**src/rtl/pipe_hazard_ctrl.sv**
```systemverilog
// Y86 five-stage pipeline hazard/control unit: stall and bubble generation,
// bounded data-memory wait, sticky HALT on exception, saturating hazard counters.
module pipe_hazard_ctrl #(
  parameter int               REG_W       = 4,
  parameter int               STAT_W      = 2,
  parameter logic [REG_W-1:0] RNONE       = 4'hF,
  parameter int               MEM_TIMEOUT = 16,
  parameter int               CNT_W       = 16
) (
  input  logic              i_clk,
  input  logic              i_rst_n,
  input  logic [3:0]        i_D_icode,
  input  logic [REG_W-1:0]  i_d_srcA,
  input  logic [REG_W-1:0]  i_d_srcB,
  input  logic [3:0]        i_E_icode,
  input  logic [REG_W-1:0]  i_E_dstM,
  input  logic              i_e_cnd,
  input  logic [3:0]        i_M_icode,
  input  logic [STAT_W-1:0] i_m_stat,
  input  logic [STAT_W-1:0] i_W_stat,
  input  logic              i_m_mem_req,
  input  logic              i_m_mem_ack,
  output logic              o_F_stall,
  output logic              o_D_stall,
  output logic              o_D_bubble,
  output logic              o_E_stall,
  output logic              o_E_bubble,
  output logic              o_M_stall,
  output logic              o_M_bubble,
  output logic              o_W_stall,
  output logic              o_W_bubble,
  output logic              o_set_cc,
  output logic              o_halted,
  output logic              o_mem_err,
  output logic [CNT_W-1:0]  o_stall_cnt,
  output logic [CNT_W-1:0]  o_mispred_cnt,
  output logic [CNT_W-1:0]  o_loaduse_cnt
);

  localparam logic [3:0] I_MRMOVQ = 4'h5;
  localparam logic [3:0] I_OPQ    = 4'h6;
  localparam logic [3:0] I_JXX    = 4'h7;
  localparam logic [3:0] I_RET    = 4'h9;
  localparam logic [3:0] I_POPQ   = 4'hB;

  localparam int              WAIT_W   = $clog2(MEM_TIMEOUT + 1);
  localparam logic [WAIT_W-1:0] WAIT_MAX = WAIT_W'(MEM_TIMEOUT);

  typedef enum logic [1:0] {
    ST_RUN   = 2'd0,
    ST_MWAIT = 2'd1,
    ST_HALT  = 2'd2
  } state_t;

  state_t            r_state;
  logic [WAIT_W-1:0] r_wait_cnt;
  logic              r_mem_err;
  logic [CNT_W-1:0]  r_stall_cnt;
  logic [CNT_W-1:0]  r_mispred_cnt;
  logic [CNT_W-1:0]  r_loaduse_cnt;

  logic w_load_use;
  logic w_mispred;
  logic w_ret_haz;
  logic w_m_exc;
  logic w_w_exc;
  logic w_mem_hold;

  // A load whose destination is RNONE writes nothing, so it can never conflict.
  assign w_load_use = ((i_E_icode == I_MRMOVQ) || (i_E_icode == I_POPQ)) &&
                      (i_E_dstM != RNONE) &&
                      ((i_E_dstM == i_d_srcA) || (i_E_dstM == i_d_srcB));
  assign w_mispred  = (i_E_icode == I_JXX) && !i_e_cnd;
  assign w_ret_haz  = (i_D_icode == I_RET) || (i_E_icode == I_RET) || (i_M_icode == I_RET);
  assign w_m_exc    = (i_m_stat != '0);
  assign w_w_exc    = (i_W_stat != '0);
  assign w_mem_hold = i_m_mem_req && !i_m_mem_ack;

  always_ff @(posedge i_clk or negedge i_rst_n) begin
    if (!i_rst_n) begin
      r_state    <= ST_RUN;
      r_wait_cnt <= '0;
      r_mem_err  <= 1'b0;
    end else begin
      case (r_state)
        ST_RUN: begin
          if (w_w_exc) begin
            r_state <= ST_HALT;
          end else if (w_mem_hold) begin
            r_state    <= ST_MWAIT;
            r_wait_cnt <= WAIT_W'(1);
          end
        end
        ST_MWAIT: begin
          if (w_w_exc) begin
            r_state <= ST_HALT;
          end else if (!w_mem_hold) begin
            r_state    <= ST_RUN;
            r_wait_cnt <= '0;
          end else if (r_wait_cnt == WAIT_MAX) begin
            r_state   <= ST_HALT;
            r_mem_err <= 1'b1;
          end else begin
            r_wait_cnt <= r_wait_cnt + WAIT_W'(1);
          end
        end
        ST_HALT: r_state <= ST_HALT;
        default: r_state <= ST_RUN;
      endcase
    end
  end

  // Outputs are forced low while reset is held, whatever the stage inputs show.
  always_comb begin
    o_F_stall  = 1'b0;
    o_D_stall  = 1'b0;
    o_D_bubble = 1'b0;
    o_E_stall  = 1'b0;
    o_E_bubble = 1'b0;
    o_M_stall  = 1'b0;
    o_M_bubble = 1'b0;
    o_W_stall  = 1'b0;
    o_W_bubble = 1'b0;
    o_set_cc   = 1'b0;
    o_halted   = 1'b0;
    if (i_rst_n) begin
      if (r_state == ST_HALT) begin
        o_halted  = 1'b1;
        o_F_stall = 1'b1;
        o_D_stall = 1'b1;
        o_E_stall = 1'b1;
        o_M_stall = 1'b1;
        o_W_stall = 1'b1;
      end else if (w_mem_hold) begin
        o_F_stall = 1'b1;
        o_D_stall = 1'b1;
        o_E_stall = 1'b1;
        o_M_stall = 1'b1;
        if (w_w_exc) begin
          o_W_stall = 1'b1;
        end else begin
          o_W_bubble = 1'b1;
        end
      end else begin
        o_F_stall  = w_load_use || w_ret_haz;
        o_D_stall  = w_load_use;
        o_D_bubble = w_mispred || (w_ret_haz && !w_load_use);
        o_E_bubble = w_mispred || w_load_use;
        o_M_bubble = w_m_exc || w_w_exc;
        o_W_stall  = w_w_exc;
        o_set_cc   = (i_E_icode == I_OPQ) && !w_m_exc && !w_w_exc;
      end
    end
  end

  // Counters freeze in HALT so the snapshot at the point of failure survives.
  always_ff @(posedge i_clk or negedge i_rst_n) begin
    if (!i_rst_n) begin
      r_stall_cnt   <= '0;
      r_mispred_cnt <= '0;
      r_loaduse_cnt <= '0;
    end else if (r_state != ST_HALT) begin
      if (o_F_stall && (r_stall_cnt != '1)) begin
        r_stall_cnt <= r_stall_cnt + CNT_W'(1);
      end
      if (w_mispred && !w_mem_hold && (r_mispred_cnt != '1)) begin
        r_mispred_cnt <= r_mispred_cnt + CNT_W'(1);
      end
      if (w_load_use && !w_mem_hold && (r_loaduse_cnt != '1)) begin
        r_loaduse_cnt <= r_loaduse_cnt + CNT_W'(1);
      end
    end
  end

  assign o_mem_err     = r_mem_err;
  assign o_stall_cnt   = r_stall_cnt;
  assign o_mispred_cnt = r_mispred_cnt;
  assign o_loaduse_cnt = r_loaduse_cnt;

endmodule

```
**config.mk**
```make
export PLATFORM = asap7
export DESIGN_NAME = pipe_hazard_ctrl
export DESIGN_NICKNAME = d
export VERILOG_FILES = /design/src/rtl/pipe_hazard_ctrl.sv
export SDC_FILE = /design/constraint.sdc
export NUM_CORES = 1
export LEC_CHECK = 0
export ABC_AREA = 1
export BUFFER_PORTS_ARGS = -buffer_cell BUFx2_ASAP7_75t_R
export CAP_MARGIN = 40
export CORE_MARGIN = 2
export CORE_UTILIZATION = 61
export CORNER = WC
export CTS_CLUSTER_DIAMETER = 8
export DETAILED_ROUTE_END_ITERATION = 10
export PLACE_DENSITY = 0.85
export RECOVER_POWER = 25
export SYNTH_ARGS = -nofsm -noshare
export SYNTH_HDL_FRONTEND = slang
export SYNTH_SLANG_ARGS = --single-unit
```
**constraint.sdc**
```tcl
# times in ps, capacitances in fF
create_clock -name i_clk -period 910 [get_ports i_clk]
set_input_delay 45.5 -clock i_clk [delete_from_list [all_inputs] [get_ports i_clk]]
set_output_delay 45.5 -clock i_clk [all_outputs]
set_load 5 [all_outputs]
```
## Word level (Yosys, flattened, before mapping)

Index checks and enable logic that the tools add are counted.

| storage, ports and cells | value |
|---|---|
| memories kept | 0 |
| logic and storage cells | 113 |
| ROM bits | 0 |
| register bits after elaboration | 56 |
| RAM bits | 0 |
| input port bits | 33 |
| bits in latches | 0 |

| cells by class | value |
|---|---|
| equal/unequal tests | 23 |
| add/sub/neg operators | 4 |
| divide/modulo/power cells | 0 |
| bitwise logic cells | 1 |
| $mul | 0 |
| $lt $le $gt $ge | 0 |
| shifts and indexed selects | 0 |
| reductions and logical operators | 36 |
| multiplexer cells | 43 |

Operators with widths:

| operator | number |
|---|---|
| $add 16x1->16 const B | 3 |
| $ne 16x16->1 const B | 3 |
| $mux 1 | 31 |
| $mux 5 | 5 |
| $eq 4x4->1 const B | 4 |
| $eq 4x3->1 const B | 3 |
| $logic_and 1x1->1 | 12 |
| $mux 2 | 5 |
| $pmux 5 s2 | 1 |
| $eq 4x4->1 | 2 |
| $logic_or 1x1->1 | 8 |
| $ne 2x2->1 const B | 4 |
| $ne 4x4->1 const B | 2 |
| $reduce_and 2->1 | 4 |
| $logic_not 1->1 | 6 |
| $ne 3x3->1 const B | 2 |
| $pmux 2 s3 | 1 |
| $reduce_bool 2->1 | 3 |
| $add 5x1->5 const B | 1 |
| $eq 5x5->1 const B | 1 |
| $reduce_and 5->1 | 1 |
| $reduce_and 4->1 | 1 |
| $eq 2x1->1 const B | 1 |
| $eq 2x2->1 const B | 1 |
| other kinds (2) | 2 |

## Logic depth before layout (Yosys ltp)

Gate-level depths: netlist (run 1).

| logic depth | value |
|---|---|
| depth in word-level cells | 10 |
| gate-level depth with buffers | 12 |
| mapped depth without buffers | 10 |

## Worst setup path before layout (run 1)

Ideal clock, no wire load.

| path | value |
|---|---|
| path type | register -> register |
| start | reg r_mispred_cnt[0], in the netlist o_mispred_cnt[0] |
| end | reg r_mispred_cnt[10], in the netlist o_mispred_cnt[10] |
| clock period less this slack | 479.5 ps |
| required time | 875.9 ps |
| setup slack | 430.5 ps |
| stages on the path, launching flop included | 11 |
| data arrival time | 445.4 ps |
| library setup time | 34.1 ps |
| cells stage by stage | DFFASRHQNx1 NOR2x1 NAND2x1 NOR2x1 NAND2x2 NOR2x2 NAND2x2 OAI21x1 BUFx3 NAND2x1 OA21x2 |

| between the ends | value |
|---|---|
| longest elaborated chain between the ends | 3 |
| elaborated cells between the ends (all ways) | 4 |

Ends and longest elaborated chain:

| what | RTL line | source |
|---|---|---|
| start, declared | 59 | `logic [CNT_W-1:0] r_mispred_cnt;` |
| start signal, assigned | 167 | `r_mispred_cnt <= r_mispred_cnt + CNT_W'(1);` |
| branches (longest 3 deep; another with $add 16x1->16) | - |  |

Parallel ways; which one is timed is not known.
A chain may end at the register's enable or synchronous reset.

## Final worst setup path (run 1)

| path | value |
|---|---|
| start | reg r_state[0] |
| end | out o_F_stall |

| between the ends | value |
|---|---|
| longest elaborated chain between the ends | 3 |

Ends and longest elaborated chain:

| what | RTL line | source |
|---|---|---|
| start, declared | 55 | `state_t r_state;` |
| start signal, assigned | 81 | `r_state <= ST_RUN;` |
| start signal, assigned | 88 | `r_state <= ST_HALT;` |
| start signal, assigned | 90 | `r_state <= ST_MWAIT;` |
| $eq 2x2->1 | 127 | `if (r_state == ST_HALT) begin` |
| $mux 1 | 127 |  |
| $mux 1 | 126 | `if (i_rst_n) begin` |
| end, declared | 23 | `output logic o_F_stall,` |

Every way passes these cells.

==> flow_metrics.py, run 1 <==
metrics = {
    "flow_run": {
        "maxCapViolations": 0,
    },
    "detailed_routing": {
        "ant_nets": 0,
        "via_count": 4192,
        "wl_mm": 1.18,
        "dr.pass1.iters": 4,
        "wl_per_cell_um": 1.72,
        "drc": 0,
        "drt_iter0_drc": 68,
        "routed_via_density": 6.08,
    },
    "placed_design": {
        "numPortBuffers": 92,
        "dp_hpwl_um": 969,
        "place_congestion": 0.537,
        "dp.cells": 678,
    },
    "sta": {
        "worst_pin_slew_ps": 243,
        "finalSetupViolCount": 0,
        "max_slew_margin": 0.241,
        "tns_ps": 0,
        "hold_viol_final": 0,
        "slew_violations": 0,
        "fin_crit_sh": 0.686,
        "period_minus_slack_ps": 624,
        "holdWs_ps": 11.0,
        "skew_ps": 11.9,
        "rsz0062_at_grt": "no",
        "max_freq_mhz": 1600,
    },
    "clock_tree": {
        "cts.sinks": 56,
        "hold_buffers": 4,
        "post_cts_resized": 0,
        "ctsLongestPathBuffers": 2,
        "cts_tree": "done",
        "cts_made_buffers": 5,
        "cts.clk_slew.worst_paths_ps": 82,
        "htree_levels": 2,
        "postCtsSetupRepairBufs": 0,
        "clock-root-buffer": "BUFx2",
        "clk_latency_ps": 93,
    },
    "finish": {
        "post-route-util": 0.752,
        "layout_common_cells": "BUFx2, INVx1, NAND2x1, DFFASRHQNx1, TIEHIx1",
        "regArea_um2": 21.2,
        "nets": 650,
        "layout_commonest_cell": "BUFx2",
        "drive_above_1_share": 0.361,
        "fillers": 495,
        "layoutNonFillerInstCount": 690,
        "multiInputGateArea_um2": 35.5,
        "area_growth_pct": 18.5,
        "n_antenna_cell": 0,
    },
    "power": {
        "ir_worst_vdd_uv": 625,
        "power_mw": 0.0755,
        "power.leakage_nw": 845,
        "powerDensity_mw_per_mm2": 1030,
    },
    "synth": {
        "synth_cell_types": 31,
        "synth_area_leaders": "DFFASRHQNx1, XOR2x2, NAND2x1, OAI21x1, NOR2x1",
        "synth_cells": 464,
        "synth_area_leader_cell": "DFFASRHQNx1",
        "synth.avg_cell_area_um2": 0.133,
        "yosysWarnings": 1,
        "seq_area_frac_synth": 0.345,
        "ys_ff_latch": 56,
        "post-synth-top-area-fraction": 0.345,
        "netlist_area_um2": 61.6,
    },
    "setup_path": {
        "critPathRequiredTime_ps": 865,
        "worstSetupStartpointType": "flip-flop",
        "end_kind": "output pin",
        "arrival_ps": 578,
        "path_max_fanout": 15,
        "critical_path_class": "flip-flop to output pin",
    },
    "die": {
        "die_h_um": 14.0,
        "dieArea_um2": 197,
        "fp.coreArea_um2": 97.1,
        "die_width_um": 14.0,
        "boundaryPins": 93,
        "initial_core_util": 0.634,
        "rows": 36,
    },
    "min_path": {
        "hp-class": "input port to flip-flop",
    },
    "run_status": {
        "status": "completed",
    },
    "global_route": {
        "grt_remaining_overflow": 0,
        "grt_pass1_wl_mm": 1.96,
        "grt_pass1_vias": 4110,
        "grt_max_degree": 34,
        "track_usage": 0.0740,
    },
}
[metal layers]
layer  GRT usage  routed length, um
M2         0.154                425
M3         0.152                576
M4        0.0348                141
M5        0.0191                 40
M6             0                  0
M7             0                  0
[synth_stat cells (all sizes together)]
library cell  number
OR4                2
AND4               2
NOR3               2
AND2              16
AO21              11
DFFASRHQN         56
XNOR2              9
NOR2              51
OAI21             45
XOR2              41
AND5               1
AOI21              9
OR3                5
INV               81
NAND2             89
AND3              13
OR2                1
BUF               10
NAND3              5
AOI221             1
TIEHI              1
OA21              13
[sequential cells by signal, summed over array words and instances, names as in the netlist]
name           cells
o_loaduse_cnt     16
o_mispred_cnt     16
o_stall_cnt       16
r_wait_cnt         5
r_state            2
o_mem_err          1
[path summary, 6_finish.rpt]
path,startpoint,end,slack [ps],depth (start not counted)
setup / recovery,r_state[0],o_F_stall,286,7
hold / removal,i_m_mem_req,r_state[0],11,3
setup reg to reg,o_loaduse_cnt[0],o_loaduse_cnt[1],289,9
hold reg to reg,o_mispred_cnt[15],o_mispred_cnt[15],80,1
max in group asynchronous,i_rst_n,o_mispred_cnt[0],779,3
min in group asynchronous,i_rst_n,o_mispred_cnt[10],42,3
[cells by family after synthesis]
| kind of cell | after synthesis | share of synthesized area |
|---|---|---|
| simple gates | 187 | 0.304 |
| xor+xnor | 50 | 0.130 |
| other cells | 1 | 0.000710 |
| buf+inv | 91 | 0.0772 |
| flops | 56 | 0.345 |
| compound gates | 79 | 0.143 |
[where the power goes]
part	internal [mW]	switching, mW
combinational	0.00533	0.00762
clock	0.00632	0.0197
sequential	0.0355	0.000137
total	0.0472	0.0275
[area by class of cell]
class / count / share of cell area
clock buffers: 5 / 0.00500
multi-input cells: 316 / 0.487
clock inverters: 3 / 0.00380
flip-flops and latches: 56 / 0.291
repair buffers: 101 / 0.101
tie cells: 56 / 0.0336
well taps: 72 / 0.0288
inverters: 81 / 0.0500
[metrics by stage]
stage / cell area [um^2] / worst slack, ps
after detailed placement: 72.1 / 303
after CTS: 73.0 / 285
final: 73.0 / 286
after global routing: 73.0 / 257
after floorplan: 64.0 / 430
after global placement: 72.1 / 315
[critical path, cell delays in order, from the launching register on]
cell,delay [ps]
DFFASRHQNx1,117
INVx1,42
NOR2x1,43
NOR2x1,37
NAND2x1,20
OAI21x1,114
INVx1,52
BUFx2,57
Note: power is estimated with default switching activity, not from simulation.
==> inputs of run 2 (changes only) <==
Settings changed: CORE_UTILIZATION 61 to 57, PLACE_DENSITY 0.85 to 0.8.
Clock period 910 ps to 610 ps, I/O delays scaled along.
==> flow_metrics.py, run 2 (synthesis gave the netlist of run 1 again) <==
metrics = {
    "run_status": {
        "status": "completed",
    },
    "setup_path": {
        "ff2ff_path_depth": 10,
        "critical_path_class": "flip-flop to flip-flop",
        "critPathMaxStageDelay_ps": 125,
        "critPathRequiredTime_ps": 684,
        "arrival_ps": 629,
        "path_max_fanout": 13,
        "worstReg2RegStart": "o_mispred_cnt[0]",
        "critPathTopFamily": "simple AND/OR/NAND/NOR gates",
        "cp_slowest_cell": "DFFASRHQNx1",
        "cp.depth": 10,
        "cp_cell_sequence": "NOR2x1, NAND2x1, NOR2x1, NAND2x2, NOR2x2, NAND2x2, OAI21x1, BUFx3, NAND2x1, OA21x2",
        "reg2reg_slack_ps": 55,
        "worstSetupStartpointType": "flip-flop",
        "reg2reg_to": "o_mispred_cnt[10]",
        "crit_buf_inv": 1,
        "end_kind": "flip-flop",
    },
    "global_route": {
        "track_usage": 0.0699,
        "grt_max_degree": 34,
        "grt_pass1_vias": 4125,
        "grt_pass1_wl_mm": 1.95,
        "grt_remaining_overflow": 0,
    },
    "sta": {
        "skew_ps": 12.5,
        "hold_viol_final": 0,
        "period_minus_slack_ps": 555,
        "fin_crit_sh": 0.910,
        "finalSetupViolCount": 0,
        "slew_violations": 0,
        "rsz0062_at_grt": "no",
        "max_freq_mhz": 1800,
        "max_slew_margin": 0.327,
        "worst_pin_slew_ps": 215,
        "tns_ps": 0,
        "fin_ws_ps": 55.1,
    },
    "power": {
        "powerDensity_mw_per_mm2": 1570,
        "ir_worst_vdd_uv": 886,
        "power.leakage_nw": 860,
    },
    "finish": {
        "drive_above_1_share": 0.364,
        "n_antenna_cell": 0,
        "layout_commonest_cell": "BUFx2",
        "layoutNonFillerInstCount": 695,
        "area_growth_pct": 19.5,
        "fin_area_um2": 73.6,
        "layout_common_cells": "BUFx2, INVx1, NAND2x1, DFFASRHQNx1, TIEHIx1",
        "nets": 653,
    },
    "min_path": {
        "hold-path-endpoint": "r_state[0]",
        "hold_depth": 4,
        "hold_path_startpoint": "i_m_mem_ack",
        "hp-class": "input port to flip-flop",
    },
    "clock_tree": {
        "cts_tree": "done",
        "clock-root-buffer": "BUFx2",
        "postCtsSetupRepairBufs": 0,
        "cts.sinks": 56,
        "cts.clk_slew.worst_paths_ps": 76,
        "cts_made_buffers": 5,
        "clk_latency_ps": 90,
        "htree_levels": 2,
        "ctsLongestPathBuffers": 2,
    },
    "placed_design": {
        "dp_hpwl_um": 969,
        "dp.cells": 682,
        "place_area_um2": 72.4,
        "numPortBuffers": 92,
        "dp_worst_setup_slack_ps": 57.4,
        "place_congestion": 0.528,
    },
    "detailed_routing": {
        "drt_iter0_drc": 42,
        "dr.pass1.iters": 2,
        "routed_via_density": 6.03,
        "ant_nets": 0,
        "wl_per_cell_um": 1.69,
        "via_count": 4191,
        "drc": 0,
        "wl_mm": 1.17,
    },
    "die": {
        "initial_core_util": 0.598,
        "die_h_um": 14.4,
        "dieArea_um2": 207,
        "rows": 37,
        "fp.coreArea_um2": 103,
        "die_width_um": 14.4,
        "boundaryPins": 93,
    },
    "flow_run": {
        "maxCapViolations": 0,
    },
}
## run 2: cell count changes in the layout (fill, tap and decap cells not counted)
cell,delta
BUFx3,+1
BUFx8,+2
INVx5,-2
BUFx6f,+2
## run 2: through the flow
stage               hold WS (ps)  total power [mW]   util
global route               0.582             0.120  0.714
floorplan                   2.25            0.0679      -
finish                      6.40             0.116  0.714
CTS                         1.51             0.116  0.714
detailed placement          60.8            0.0749  0.703
global placement            60.2            0.0748  0.703
## run 2: power breakdown
part	switching, mW	internal [mW]	total, mW
logic	0.0114	0.00807	0.0202
registers	0.000196	0.0530	0.0533
clock network	0.0262	0.0159	0.0421
total	0.0378	0.0769	0.116
## run 2: layout make-up
class | instances | area, um^2
repair buffers | 104 | 7.74
well taps | 74 | 2.16
clock buffers | 7 | 0.714
inverters | 81 | 3.65
tie cells | 56 | 2.45
flip-flops and latches | 56 | 21.2
multi-input cells | 316 | 35.5
clock inverters | 1 | 0.0729
fillers | 589 | 29.5
## run 2: repair_timing
| action | 4_1_cts | 5_1_grt |
|---|---|---|
| hold buffers | 5 | 0 |
| endpoints found under the hold margin | 25 | 0 |
| resized for setup | 0 | 0 |
## run 2: how the worst max path moves through the flow
stage / end / from
6_report: o_mispred_cnt[10] / o_mispred_cnt[0]
3_5_place_dp: o_mispred_cnt[10] / o_mispred_cnt[0]
3_3_place_gp: o_mispred_cnt[10] / o_mispred_cnt[0]
4_1_cts: o_mispred_cnt[10] / o_mispred_cnt[0]
2_1_floorplan: o_mispred_cnt[10] / o_mispred_cnt[0]
5_1_grt: o_mispred_cnt[13] / o_mispred_cnt[0]
## run 2: per-layer routing
metal | share of wire | routed length [um] | up-vias | global-route usage
M1 | - | - | 1670 | -
M6 | 0 | 0 | 0 | 0
M5 | 0.038 | 44 | 0 | 0.0180
M2 | 0.34 | 403 | 2255 | 0.138
M7 | 0 | 0 | - | 0
M4 | 0.11 | 130 | 50 | 0.0370
M3 | 0.51 | 595 | 216 | 0.148
## run 2: tightest hold or removal path: cells and delay by family
kind,cells,cell delay (ps)
buf+inv,2,28
compound gates,1,35
simple gates,1,35
==> inputs of run 3 (changes only) <==
Settings changed: ABC_AREA 1 to 0, CORE_UTILIZATION 57 to 55.
==> flow_metrics.py, run 3 <==
metrics = {
    "run_status": {
        "status": "completed",
    },
    "synth": {
        "async_flop_share": 1.00,
        "yosysWarnings": 1,
        "ys_ff_latch": 56,
        "synth_area_leader_cell": "DFFASRHQNx1",
        "netlist_area_um2": 47.6,
        "post-synth-top-area-fraction": 0.446,
        "synth.avg_cell_area_um2": 0.142,
        "synth_ff_type": "DFFASRHQNx1",
        "synth_cell_types": 33,
        "yosysMostFrequentCell": "INVx1",
        "synthTopCellsByCount": "INVx1, DFFASRHQNx1, OR3x1, XNOR2x2",
        "seq_area_frac_synth": 0.446,
        "synth_cells": 334,
        "synth_area_leaders": "DFFASRHQNx1, XNOR2x2, INVx1, OR3x1, XNOR2x1",
    },
    "detailed_routing": {
        "ant_nets": 0,
        "dr.pass1.iters": 4,
        "via_count": 3439,
        "wl_um": 981,
        "drc": 0,
        "routed_via_density": 6.19,
        "drt_iter0_drc": 77,
        "wl_per_cell_um": 1.76,
    },
    "die": {
        "rows": 33,
        "fp.coreArea_um2": 82.3,
        "die_width_um": 13.3,
        "die_h_um": 13.3,
        "boundaryPins": 93,
        "dieArea_um2": 177,
        "initial_core_util": 0.578,
    },
    "setup_path": {
        "arrival_ps": 612,
        "end_kind": "flip-flop",
        "critPathRequiredTime_ps": 673,
        "path_max_fanout": 13,
        "worstSetupStartpointType": "flip-flop",
        "critical_path_class": "flip-flop to flip-flop",
    },
    "global_route": {
        "track_usage": 0.0670,
        "grt_pass1_vias": 3372,
        "grt_pass1_wl_mm": 1.60,
        "grt_max_degree": 34,
        "grt_remaining_overflow": 0,
    },
    "sta": {
        "tns_ps": 0,
        "hold_viol_final": 0,
        "worst_pin_slew_ps": 220,
        "max_freq_mhz": 1820,
        "skew_ps": 11.0,
        "fin_crit_sh": 0.900,
        "finalSetupViolCount": 0,
        "period_minus_slack_ps": 549,
        "slew_violations": 0,
        "max_slew_margin": 0.314,
        "holdWs_ps": 11.1,
        "rsz0062_at_grt": "no",
    },
    "clock_tree": {
        "ctsLongestPathBuffers": 2,
        "cts_tree": "done",
        "cts_made_buffers": 5,
        "cts.clk_slew.worst_paths_ps": 80,
        "clk_latency_ps": 91,
        "htree_levels": 2,
        "cts.sinks": 56,
        "post_cts_resized": 0,
        "clock-root-buffer": "BUFx2",
    },
    "finish": {
        "layout_common_cells": "BUFx2, INVx1, DFFASRHQNx1, TIEHIx1, OR3x1",
        "drive_above_1_share": 0.361,
        "layout_commonest_cell": "BUFx2",
        "n_antenna_cell": 0,
        "fin_area_um2": 59.3,
        "area_growth_pct": 24.5,
        "nets": 522,
        "fillers": 491,
    },
    "placed_design": {
        "place_congestion": 0.556,
        "place_area_um2": 58.2,
        "dp_hpwl_um": 823,
        "numPortBuffers": 92,
    },
    "flow_run": {
        "maxCapViolations": 0,
    },
    "power": {
        "ir_worst_vdd_uv": 1070,
        "power.leakage_nw": 645,
        "powerDensity_mw_per_mm2": 2130,
    },
    "min_path": {
        "hp-class": "input port to flip-flop",
    },
}
==> run 3: per-stage QoR <==
step / instances / total power [mW] / setup slack (ps) / utilization
final: 556 / 0.126 / 61.3 / 0.720
after global routing: 556 / 0.131 / 44.4 / 0.720
after CTS: 556 / 0.126 / 60.5 / 0.721
after detailed placement: 543 / 0.0878 / 70.4 / 0.707
after global placement: 543 / 0.0876 / 85.0 / 0.707
after floorplan: 389 / 0.0797 / 120 / -
==> run 3: where the power goes <==
| group | switching (mW) | internal, mW |
|---|---|---|
| clock network | 0.0271 | 0.0126 |
| registers | 0.00165 | 0.0626 |
| logic | 0.0125 | 0.00876 |
| total | 0.0413 | 0.0840 |
==> run 3: final cells by class <==
class	instances	area (um^2)	share of cell area
sequential	56	21.2	0.358
tap	66	1.92	0.0325
inverter	70	3.06	0.0517
tie	56	2.45	0.0413
multi-input combinational	202	22.7	0.384
timing repair buffer	98	7.14	0.121
clock inverter	2	0.175	0.00295
clock buffer	6	0.539	0.00910
==> run 3: path summary, 6_finish.rpt <==
kind	startpoint	end	slack, ps	depth (start not counted)
worst max-delay path	o_loaduse_cnt[1]	o_loaduse_cnt[8]	61	6
worst max register to register	o_loaduse_cnt[1]	o_loaduse_cnt[8]	61	6
max in group asynchronous	i_rst_n	o_loaduse_cnt[1]	507	3
min in group asynchronous	i_rst_n	r_wait_cnt[4]	23	3
worst min-delay path	i_W_stat[0]	r_wait_cnt[1]	11	4
worst min register to register	o_loaduse_cnt[14]	o_loaduse_cnt[14]	86	1
==> run 3: kinds of logic (layout without fill, tap and decap cells) <==
family | after synthesis | after routing | share of synthesized area
and+or+nand+nor | 121 | 121 | 0.238
buffers and inverters | 75 | 176 | 0.0751
DFF | 56 | 56 | 0.446
AOI/OAI and AO/OA | 44 | 44 | 0.112
xor gates and xnor gates | 37 | 37 | 0.127
other | 1 | 56 | 0.000919
==> run 3: timing repair <==
item,4_1_cts,5_1_grt
hold buffers,5,0
setup buffers,0,0
endpoints found under the setup margin,0,0
hold endpoints to repair,28,0
==> run 3: critical path: stages, from the launching register on <==
cell,delay [ps]
DFFASRHQNx1,137
OR5x1,91
OR4x1,83
NOR3x1,26
OR3x1,90
OR3x1,60
XNOR2x1,35
==> run 3: routing by layer <==
metal	wire (um)	GRT usage	up-vias
M1	-	-	1335
M2	350	0.138	1845
M3	472	0.137	207
M4	110	0.0317	52
M5	48	0.0213	0
M6	0	0	0
M7	0	0	-
